## src/rtl/rom_fetch.sv

```systemverilog
// Burst read initiator for the uncore ROM: walks word addresses on the registered
// ROM read port and re-times the returned words into a back-pressurable stream.
module rom_fetch #(
    parameter int unsigned AD_LEN       = 32,
    parameter int unsigned BUS_WIDTH    = 32,
    parameter int unsigned ROM_MAX_ADDR = 32'h2000,
    parameter int unsigned CNT_W        = 12,
    parameter int unsigned FIFO_DEPTH   = 4
) (
    input  logic                 clk_i,
    input  logic                 reset_i,
    input  logic                 req_valid_i,
    output logic                 req_ready_o,
    input  logic [AD_LEN-1:0]    req_addr_i,
    input  logic [CNT_W-1:0]     req_count_i,
    output logic [AD_LEN-1:0]    rom_ad_o,
    input  logic [BUS_WIDTH-1:0] rom_data_i,
    output logic                 out_valid_o,
    input  logic                 out_ready_i,
    output logic [BUS_WIDTH-1:0] out_data_o,
    output logic [AD_LEN-1:0]    out_addr_o,
    output logic                 out_last_o,
    output logic                 busy_o,
    output logic                 err_o
);
    localparam int unsigned EW = AD_LEN + CNT_W + 2;
    localparam int unsigned PW = (FIFO_DEPTH > 1) ? $clog2(FIFO_DEPTH) : 1;
    localparam int unsigned OW = $clog2(FIFO_DEPTH + 1);
    localparam int unsigned SW = OW + 1;

    typedef enum logic {IDLE, FETCH} state_t;

    state_t                state_q;
    logic [AD_LEN-1:0]     cur_q;
    logic [CNT_W-1:0]      rem_q;
    logic [AD_LEN-1:0]     rom_ad_q;
    logic                  err_q;
    logic                  t1_vld_q, t2_vld_q;
    logic [AD_LEN-1:0]     t1_addr_q, t2_addr_q;
    logic                  t1_last_q, t2_last_q;

    logic [BUS_WIDTH-1:0]  fd_q [FIFO_DEPTH];
    logic [AD_LEN-1:0]     fa_q [FIFO_DEPTH];
    logic                  fl_q [FIFO_DEPTH];
    logic [PW-1:0]         wr_ptr_q, rd_ptr_q;
    logic [OW-1:0]         occ_q;

    logic [EW-1:0]         end_addr;
    logic                  accept, req_bad, start, credit_ok, issue_more, issue;
    logic                  iss_last, push, pop;
    logic [AD_LEN-1:0]     iss_addr;
    logic [1:0]            inflight;

    always_comb begin
        accept     = req_valid_i & req_ready_o;
        end_addr   = EW'(req_addr_i) + (EW'(req_count_i) << 2);
        req_bad    = (req_addr_i[1:0] != 2'b00) | (req_count_i == '0)
                   | (end_addr > EW'(ROM_MAX_ADDR));
        start      = accept & ~req_bad;
        inflight   = {1'b0, t1_vld_q} + {1'b0, t2_vld_q};
        credit_ok  = (SW'(occ_q) + SW'(inflight)) < SW'(FIFO_DEPTH);
        issue_more = (state_q == FETCH) & (rem_q != '0) & credit_ok;
        // The first word goes out in the accept cycle itself so the ROM address
        // is already valid one cycle after the handshake; the FIFO is empty then.
        issue      = start | issue_more;
        iss_addr   = start ? req_addr_i : cur_q;
        iss_last   = start ? (req_count_i == CNT_W'(1)) : (rem_q == CNT_W'(1));
        push       = t2_vld_q;
        pop        = out_valid_o & out_ready_i;
    end

    assign req_ready_o = (state_q == IDLE) & ~reset_i;
    assign busy_o      = (state_q == FETCH);
    assign err_o       = err_q;
    assign rom_ad_o    = rom_ad_q;
    assign out_valid_o = (occ_q != '0);
    assign out_data_o  = fd_q[rd_ptr_q];
    assign out_addr_o  = fa_q[rd_ptr_q];
    assign out_last_o  = out_valid_o & fl_q[rd_ptr_q];

    always_ff @(posedge clk_i) begin
        if (reset_i) begin
            state_q   <= IDLE;
            cur_q     <= '0;
            rem_q     <= '0;
            rom_ad_q  <= '0;
            err_q     <= 1'b0;
            t1_vld_q  <= 1'b0;
            t2_vld_q  <= 1'b0;
            t1_addr_q <= '0;
            t2_addr_q <= '0;
            t1_last_q <= 1'b0;
            t2_last_q <= 1'b0;
            wr_ptr_q  <= '0;
            rd_ptr_q  <= '0;
            occ_q     <= '0;
        end else begin
            err_q     <= accept & req_bad;
            t2_vld_q  <= t1_vld_q;
            t2_addr_q <= t1_addr_q;
            t2_last_q <= t1_last_q;
            t1_vld_q  <= issue;
            if (issue) begin
                t1_addr_q <= iss_addr;
                t1_last_q <= iss_last;
                rom_ad_q  <= iss_addr;
            end
            case (state_q)
                IDLE: if (start) begin
                    state_q <= FETCH;
                    cur_q   <= req_addr_i + AD_LEN'(4);
                    rem_q   <= req_count_i - CNT_W'(1);
                end
                FETCH: begin
                    if (issue_more) begin
                        cur_q <= cur_q + AD_LEN'(4);
                        rem_q <= rem_q - CNT_W'(1);
                    end
                    if (pop && out_last_o) state_q <= IDLE;
                end
                default: state_q <= IDLE;
            endcase
            if (push) wr_ptr_q <= (wr_ptr_q == PW'(FIFO_DEPTH - 1)) ? '0 : wr_ptr_q + 1'b1;
            if (pop)  rd_ptr_q <= (rd_ptr_q == PW'(FIFO_DEPTH - 1)) ? '0 : rd_ptr_q + 1'b1;
            occ_q <= occ_q + OW'(push) - OW'(pop);
        end
    end

    // Payload storage needs no reset: occupancy and pointers define what is live.
    always_ff @(posedge clk_i) begin
        if (push) begin
            fd_q[wr_ptr_q] <= rom_data_i;
            fa_q[wr_ptr_q] <= t2_addr_q;
            fl_q[wr_ptr_q] <= t2_last_q;
        end
    end

    always_ff @(posedge clk_i) begin
        if (!reset_i) assert (!(push && !pop && occ_q == OW'(FIFO_DEPTH)));
    end
endmodule

```

## config.mk

```make
export PLATFORM = ihp-sg13g2
export DESIGN_NAME = rom_fetch
export DESIGN_NICKNAME = d
export VERILOG_FILES = /design/src/rtl/rom_fetch.sv
export SDC_FILE = /design/constraint.sdc
export NUM_CORES = 1
export LEC_CHECK = 0
export ABC_CLOCK_PERIOD_IN_PS = 3300
export BUFFER_PORTS_ARGS = -buffer_cell sg13g2_buf_2
export CAP_MARGIN = 5
export CORE_MARGIN = 20
export CORE_UTILIZATION = 40
export DETAILED_ROUTE_END_ITERATION = 6
export GPL_ROUTABILITY_DRIVEN = 0
export PLACE_DENSITY = 0.61
export SYNTH_ARGS = -nofsm -noshare
export SYNTH_HDL_FRONTEND = slang
export SYNTH_SLANG_ARGS = --single-unit
```

## constraint.sdc

```tcl
create_clock -name clk_i -period 3.3 [get_ports clk_i]
set_input_delay 0.33 -clock clk_i [delete_from_list [all_inputs] [get_ports clk_i]]
set_output_delay 0.33 -clock clk_i [all_outputs]
set_load 0.02 [all_outputs]
```

# Word-level counts from Yosys, hierarchy flattened

Memories as Yosys holds them, arrays and structs flattened. A register that Yosys moved wholly into a read port is not among the register bits.
Index checks and enable logic that the tools add are counted.

Bits in registers: 121
Bits in writable memories: 260
Bits of input ports: 80
Output and inout bits: 101
Memories: 3

Add/subtract/negate cells: 11
Order comparisons: 2
Eq/ne operators: 6
Mux-type cells: 21
Bitwise logic cells: 14
Reductions and logical operators: 6

Memory list:

| name | depth | bits a word | read ports | clocked after memory_dff | write ports | RTL line | text |
|---|---|---|---|---|---|---|---|
| fa_q | 4     | 32          | 1          | 1                        | 1           | 43       | `logic [AD_LEN-1:0] fa_q [FIFO_DEPTH];` |
| fd_q | 4     | 32          | 1          | 1                        | 1           | 42       | `logic [BUS_WIDTH-1:0] fd_q [FIFO_DEPTH];` |
| fl_q | 4     | 1           | 1          | 1                        | 1           | 44       | `logic fl_q [FIFO_DEPTH];` |

Operators with widths:

| cell                  | number |
|---|---|
| $mux 32               | 3 |
| $add 32x3->32 const B | 2 |
| $pmux 32 s2           | 1 |
| $add 32x14->33        | 1 |
| $gt 33x14->1 const B  | 1 |
| $eq 12x1->1 const B   | 2 |
| $mux 12               | 2 |
| $pmux 12 s2           | 1 |
| $sub 12x1->12 const B | 2 |
| $mux 2                | 8 |
| $logic_not 12->1      | 1 |
| $reduce_bool 12->1    | 1 |
| $and 1x1->1           | 8 |
| $mux 1                | 5 |
| $add 2x1->2 const B   | 2 |
| $add 3x2->4           | 1 |
| $eq 2x2->1 const B    | 2 |
| $lt 4x3->1 const B    | 1 |
| $add 3x1->3           | 1 |
| $not 1->1             | 3 |
| $or 1x1->1            | 3 |
| $reduce_bool 3->1     | 1 |
| $sub 3x1->3           | 1 |
| $add 1x1->2           | 1 |
| other kinds (6)       | 6 |

# Longest topological paths before layout

Depth in word-level cells: 7
Mapped depth: 16
Mapped depth without buffers: 10

# Worst setup path after synthesis

No wires, ideal clock.

Path kind: input to register
From: input port req_count_i[2]
To: register rem_q[6]
Setup time: 0.125 ns
Arrival: 1.920 ns
Slack: 1.255 ns
Stages on the path: 15
Cell sequence: buf_2 a22oi_1 nand4_1 buf_2 nand3_1 buf_4 a221oi_1 nor4_2 nand4_1 a21o_2 o21ai_1 buf_8 buf_16 nand3_1 a21oi_2

Longest elaborated chain between the ends: 7

Ends and longest elaborated chain:

| element                                                   | RTL line | text |
|---|---|---|
| start, declared                                           | 15       | `input logic [CNT_W-1:0] req_count_i,` |
| $add 32x14->33 / $logic_not 12->1 (equally long branches) | 56, 57   |  |
| $gt 33x14->1 / $or 1x1->1 (equally long branches)         | 58, 57   |  |
| $or 1x1->1                                                | 58       | `\| (end_addr > EW'(ROM_MAX_ADDR));` |
| $not 1->1                                                 | 59       | `start = accept & ~req_bad;` |
| $and 1x1->1                                               | 59       |  |
| $ne 2x2->1 (no source line)                               | --       |  |
| $reduce_and 2->1 (no source line)                         | --       |  |
| end signal, assigned                                      | 112      | `rem_q <= req_count_i - CNT_W'(1);` |
| end signal, assigned                                      | 117      | `rem_q <= rem_q - CNT_W'(1);` |
| end, declared                                             | 35       | `logic [CNT_W-1:0] rem_q;` |

Several ways; a longest one is shown, not always the timed one. The select of a mux whose other input is x is not followed.
A chain may end at the register's enable or synchronous reset.

# Final worst setup path

From: input port req_addr_i[8]
To: register cur_q[22]

Longest elaborated chain between the ends: 7

Ends and longest elaborated chain:

| element                           | RTL line | text |
|---|---|---|
| start, declared                   | 14       | `input logic [AD_LEN-1:0] req_addr_i,` |
| $add 32x14->33                    | 56       | `end_addr = EW'(req_addr_i) + (EW'(req_count_i) << 2);` |
| $gt 33x14->1                      | 58       |  |
| $or 1x1->1                        | 58       |  |
| $not 1->1                         | 59       |  |
| $and 1x1->1                       | 59       |  |
| $ne 2x2->1 (no source line)       | --       |  |
| $reduce_and 2->1 (no source line) | --       |  |
| end signal, assigned              | 111      | `cur_q <= req_addr_i + AD_LEN'(4);` |
| end signal, assigned              | 116      | `cur_q <= cur_q + AD_LEN'(4);` |
| end, declared                     | 34       | `logic [AD_LEN-1:0] cur_q;` |

Several ways; a longest one is shown, not always the timed one. The select of a mux whose other input is x is not followed.

==> metrics.md <==
| Metric | Value |
|---|---|
| Crit path DAT | 2.71 ns |
| CTS Sinks | 383 |
| Crit. End Element | flop |
| Root Driver | buf_16 |
| Vias in the first global route | 14320 |
| Max-fanout violation count | 0 |
| H-tree levels | 3 |
| Status | finished clean |
| Critical Path RT | 3.43 ns |
| #FFs+latches synth | 383 |
| Clk slew on worst S/H paths | 0.02 ns |
| Worst Setup SP | req_addr_i[8] |
| Nets@finish | 2296 |
| Area Growth Syn to Fin | 18.00% |
| Final Max Tran Viols | 0 |
| FF-to-FF setup slack | 0.80 ns |
| Distinct cell type count after synthesis | 39 |
| Avg Vias per Cell | 5.940 |
| I/O pins | 181 |
| GRT Overall Usage | 0.07688 |
| Initial antenna violation count | 0 |
| Critical-path top delay cell | o21ai_1 |
| RR Startpoint | busy_o |
| Final worst path period need | 2.572 ns |
| Die X | 335.5 µm |
| Gr ovfl total | 0 |
| Initial DRC Count | 542 |
| Pwr dens | 266.4 nW/µm² |
| CTS tree | built |
| Max-slew headroom | 0.7950 |
| Post-Syn Area per Cell | 21.31 µm² |
| Post-CTS Setup Repair Bufs | 0 |
| DR WL/cell | 30.09 µm |
| Ys flop type | dfrbpq_1 |
| Final Setup Violations | 0 |
| Critical path type | input pin to flop |
| Mapped Area | 34930 µm² |
| HP Class | input pin to flop |
| Clock Latency Late Sink | 0.28 ns |
| Hold_buf cts | 0 |
| Final hold vios | 0 |
| Buffers on Ports | 180 |
| Fillers | 4815 |
| Largest net degree at the start of global routing | 9 |
| Die ar. | 112600 µm² |
| First-pass GRT wire length | 101800 µm |
| Core area | 85920 µm² |
| Hold Path Origin | rom_data_i[9] |
| Worst path max stage delay | 0.31 ns |
| Finished Layout Cells | 2215 |
| Peak Freq | 388.8 MHz |
| Num rows | 77 |
| End point of the critical path | cur_q[22] |
| Max VDD drop | 4.956 mV |
| Synth Warn # | 1 |
| Share of cells above drive strength 1 | 0.1251 |
| Die Y | 335.5 µm |
| Slew of the pin with the lowest slew margin | 0.5139 ns |
| CTS buffer count | 57 |
| Critical path peak fanout | 8 |
| Clk buf depth | 3 |
| Via count of the routed design | 13156 |
| Hold Crit Depth | 2 |
| DP Wirelength | 51960 µm |
| CP Cell Sequence | buf_2, buf_1, nor2_1, o21ai_1, nand3_1, nand4_1, nor4_1, nand4_1, a21o_2, o21ai_1, buf_1, nand2b_2, a221oi_1 |
| Max Cap Viol | 0 |
| Antenna cell count | 0 |
| Well Taps | 0 |
| Syn Inst Count | 1639 |
| Reg2Reg Depth | 9 |
| Setup Skew | 0.006629 ns |
| Dpl cells | 2157 |
| Total power draw | 0.01098 W |
| Final ANT Viol Nets | 0 |
| FF-to-FF End | cur_q[22] |
| Drt first pass iters | 4 |
| Startpoint Class | input pin |
| DRC | 0 |
| Setup_tns | 0 ns |
| RSZ-0062 raised after global routing | no |
| Final period util | 0.7794 |
| WL final | 66650 µm |
| Initial core utilization | 0.4066 |
| Pleak | 3030 nW |
| Register area share after synthesis | 0.5371 |
| Post_cts resized | 0 |
-- per-layer routing --
| layer | global-route usage | wire (µm) | part of all wire | up-vias |
|---|---|---|---|---|
| Metal1 | - | - | - | 6932 |
| Metal2 | 0.1794 | 34280 | 0.51 | 6098 |
| Metal3 | 0.1324 | 31670 | 0.48 | 126 |
| Metal4 | 0.00007562 | 691 | 0.010 | 0 |
| Metal5 | 0 | 0 | 0 | - |
-- registers in the layout, indices dropped and copies added, names as in the netlist, named ones only --
register   cells
busy_o         1
cur_q         32
err_o          1
fa_q         128
fd_q         128
fl_q           4
occ_q          3
push           1
rd_ptr_q       2
rem_q         12
t1_addr_q     32
t1_last_q      1
t1_vld_q       1
t2_addr_q     32
t2_last_q      1
wr_ptr_q       2
-- synthesized netlist by cell type (3+ instances only) --
| cell | count | area, µm² |
|---|---|---|
| o21ai_1 | 68 | 616.9 |
| a221oi_1 | 28 | 406.4 |
| nand3b_1 | 6 | 76.20 |
| buf_16 | 4 | 181.4 |
| a21oi_1 | 76 | 689.5 |
| xnor2_1 | 27 | 391.9 |
| and3_1 | 6 | 76.20 |
| nor4_1 | 13 | 141.5 |
| or2_1 | 12 | 108.9 |
| nand4_1 | 19 | 206.8 |
| or3_1 | 9 | 114.3 |
| inv_1 | 43 | 234.1 |
| nor2b_1 | 46 | 417.3 |
| xor2_1 | 18 | 261.3 |
| nor3_1 | 35 | 317.5 |
| nand3_1 | 45 | 408.2 |
| buf_2 | 30 | 272.2 |
| a22oi_1 | 13 | 141.0 |
| dfrbpq_1 | 383 | 18760 |
| nand2b_1 | 9 | 81.65 |
| a21o_1 | 12 | 152.4 |
| and2_1 | 23 | 208.7 |
| nor3_2 | 9 | 147.0 |
| mux2_1 | 272 | 4935 |
| buf_1 | 126 | 914.5 |
| buf_4 | 12 | 174.2 |
| nor4_2 | 5 | 108.9 |
| nor2_1 | 83 | 602.4 |
| and4_1 | 3 | 43.55 |
| buf_8 | 7 | 165.1 |
| a21oi_2 | 12 | 174.2 |
| mux4_1 | 65 | 2477 |
| nand2_2 | 4 | 43.55 |
| nor2b_2 | 3 | 38.10 |
| nand2_1 | 109 | 791.1 |
-- layout by cell type, fill, tap and decap left out --
master      n
a21o_1     12
a21o_2      1
a21oi_1    76
a21oi_2    12
a221oi_1   28
a22oi_1    13
and2_1     23
and3_1      6
and4_1      3
buf_1     130
buf_16     57
buf_2     183
buf_4       2
dfrbpq_1  383
inv_1      44
mux2_1    272
mux4_1     65
nand2_1   109
nand2_2     4
nand2b_1    9
nand2b_2    1
nand3_1    45
nand3b_1    6
nand4_1    19
nor2_1     83
nor2b_1    46
nor2b_2     3
nor3_1     35
nor3_2      9
nor4_1     13
nor4_2      5
o21ai_1    68
or2_1      12
or3_1       9
or4_1       1
tiehi     383
xnor2_1    27
xor2_1     18
-- power breakdown --
| group | internal (W) | switching (W) | total, W |
|---|---|---|---|
| Clock | 0.00251 | 0.00135 | 0.00386 |
| Sequential | 0.00636 | 0.0000328 | 0.00639 |
| Combinational | 0.000405 | 0.000323 | 0.000729 |
-- metrics by stage --
step | hold WS, ns | util | instance area [µm²] | setup WS (ns)
floorplan | 0.2567 | - | 37710 | 1.255
finish | 0.2579 | 0.4798 | 41220 | 0.7279
global placement | 0.2690 | 0.4496 | 38630 | 0.5767
global route | 0.1950 | 0.4798 | 41220 | 0.4918
CTS | 0.1959 | 0.4798 | 41220 | 0.7901
detailed placement | 0.2705 | 0.4496 | 38630 | 0.4914
-- how the worst min path moves through the flow --
stage               slack (ns)    endpoint
floorplan                 0.26   t2_last_q
global placement          0.27    cur_q[1]
detailed placement        0.27    cur_q[1]
CTS                       0.20  fd_q[3][9]
global route              0.20  fd_q[2][7]
finish                    0.26  fd_q[3][9]
-- kinds of logic after synthesis --
kind of cell | after synthesis | share of synthesized area
flip-flops | 383 | 0.5371
buffers and inverters | 222 | 0.05558
other | 1 | 0.0002078
AND/OR/NAND/NOR | 441 | 0.1134
multiplexers | 337 | 0.2122
AO/OA/AOI/OAI | 210 | 0.06283
XOR/XNOR | 45 | 0.01870
-- worst max-delay path: cells and delay by family --
family | cells | cell delay, ns
simple gates | 6 | 0.99
buf+inv | 3 | 0.52
compound gates | 4 | 0.89
-- area by class of cell --
type / count / area [µm²] / share of cell area
sequential: 383 / 18760 / 0.4552
multi-input combinational: 1033 / 14220 / 0.3450
tie: 383 / 2780 / 0.06743
timing repair buffer: 315 / 2633 / 0.06387
clock buffer: 57 / 2586 / 0.06272
inverter: 43 / 234.1 / 0.005678
clock inverter: 1 / 5.443 / 0.0001320
(Power assumes the default switching activity.)
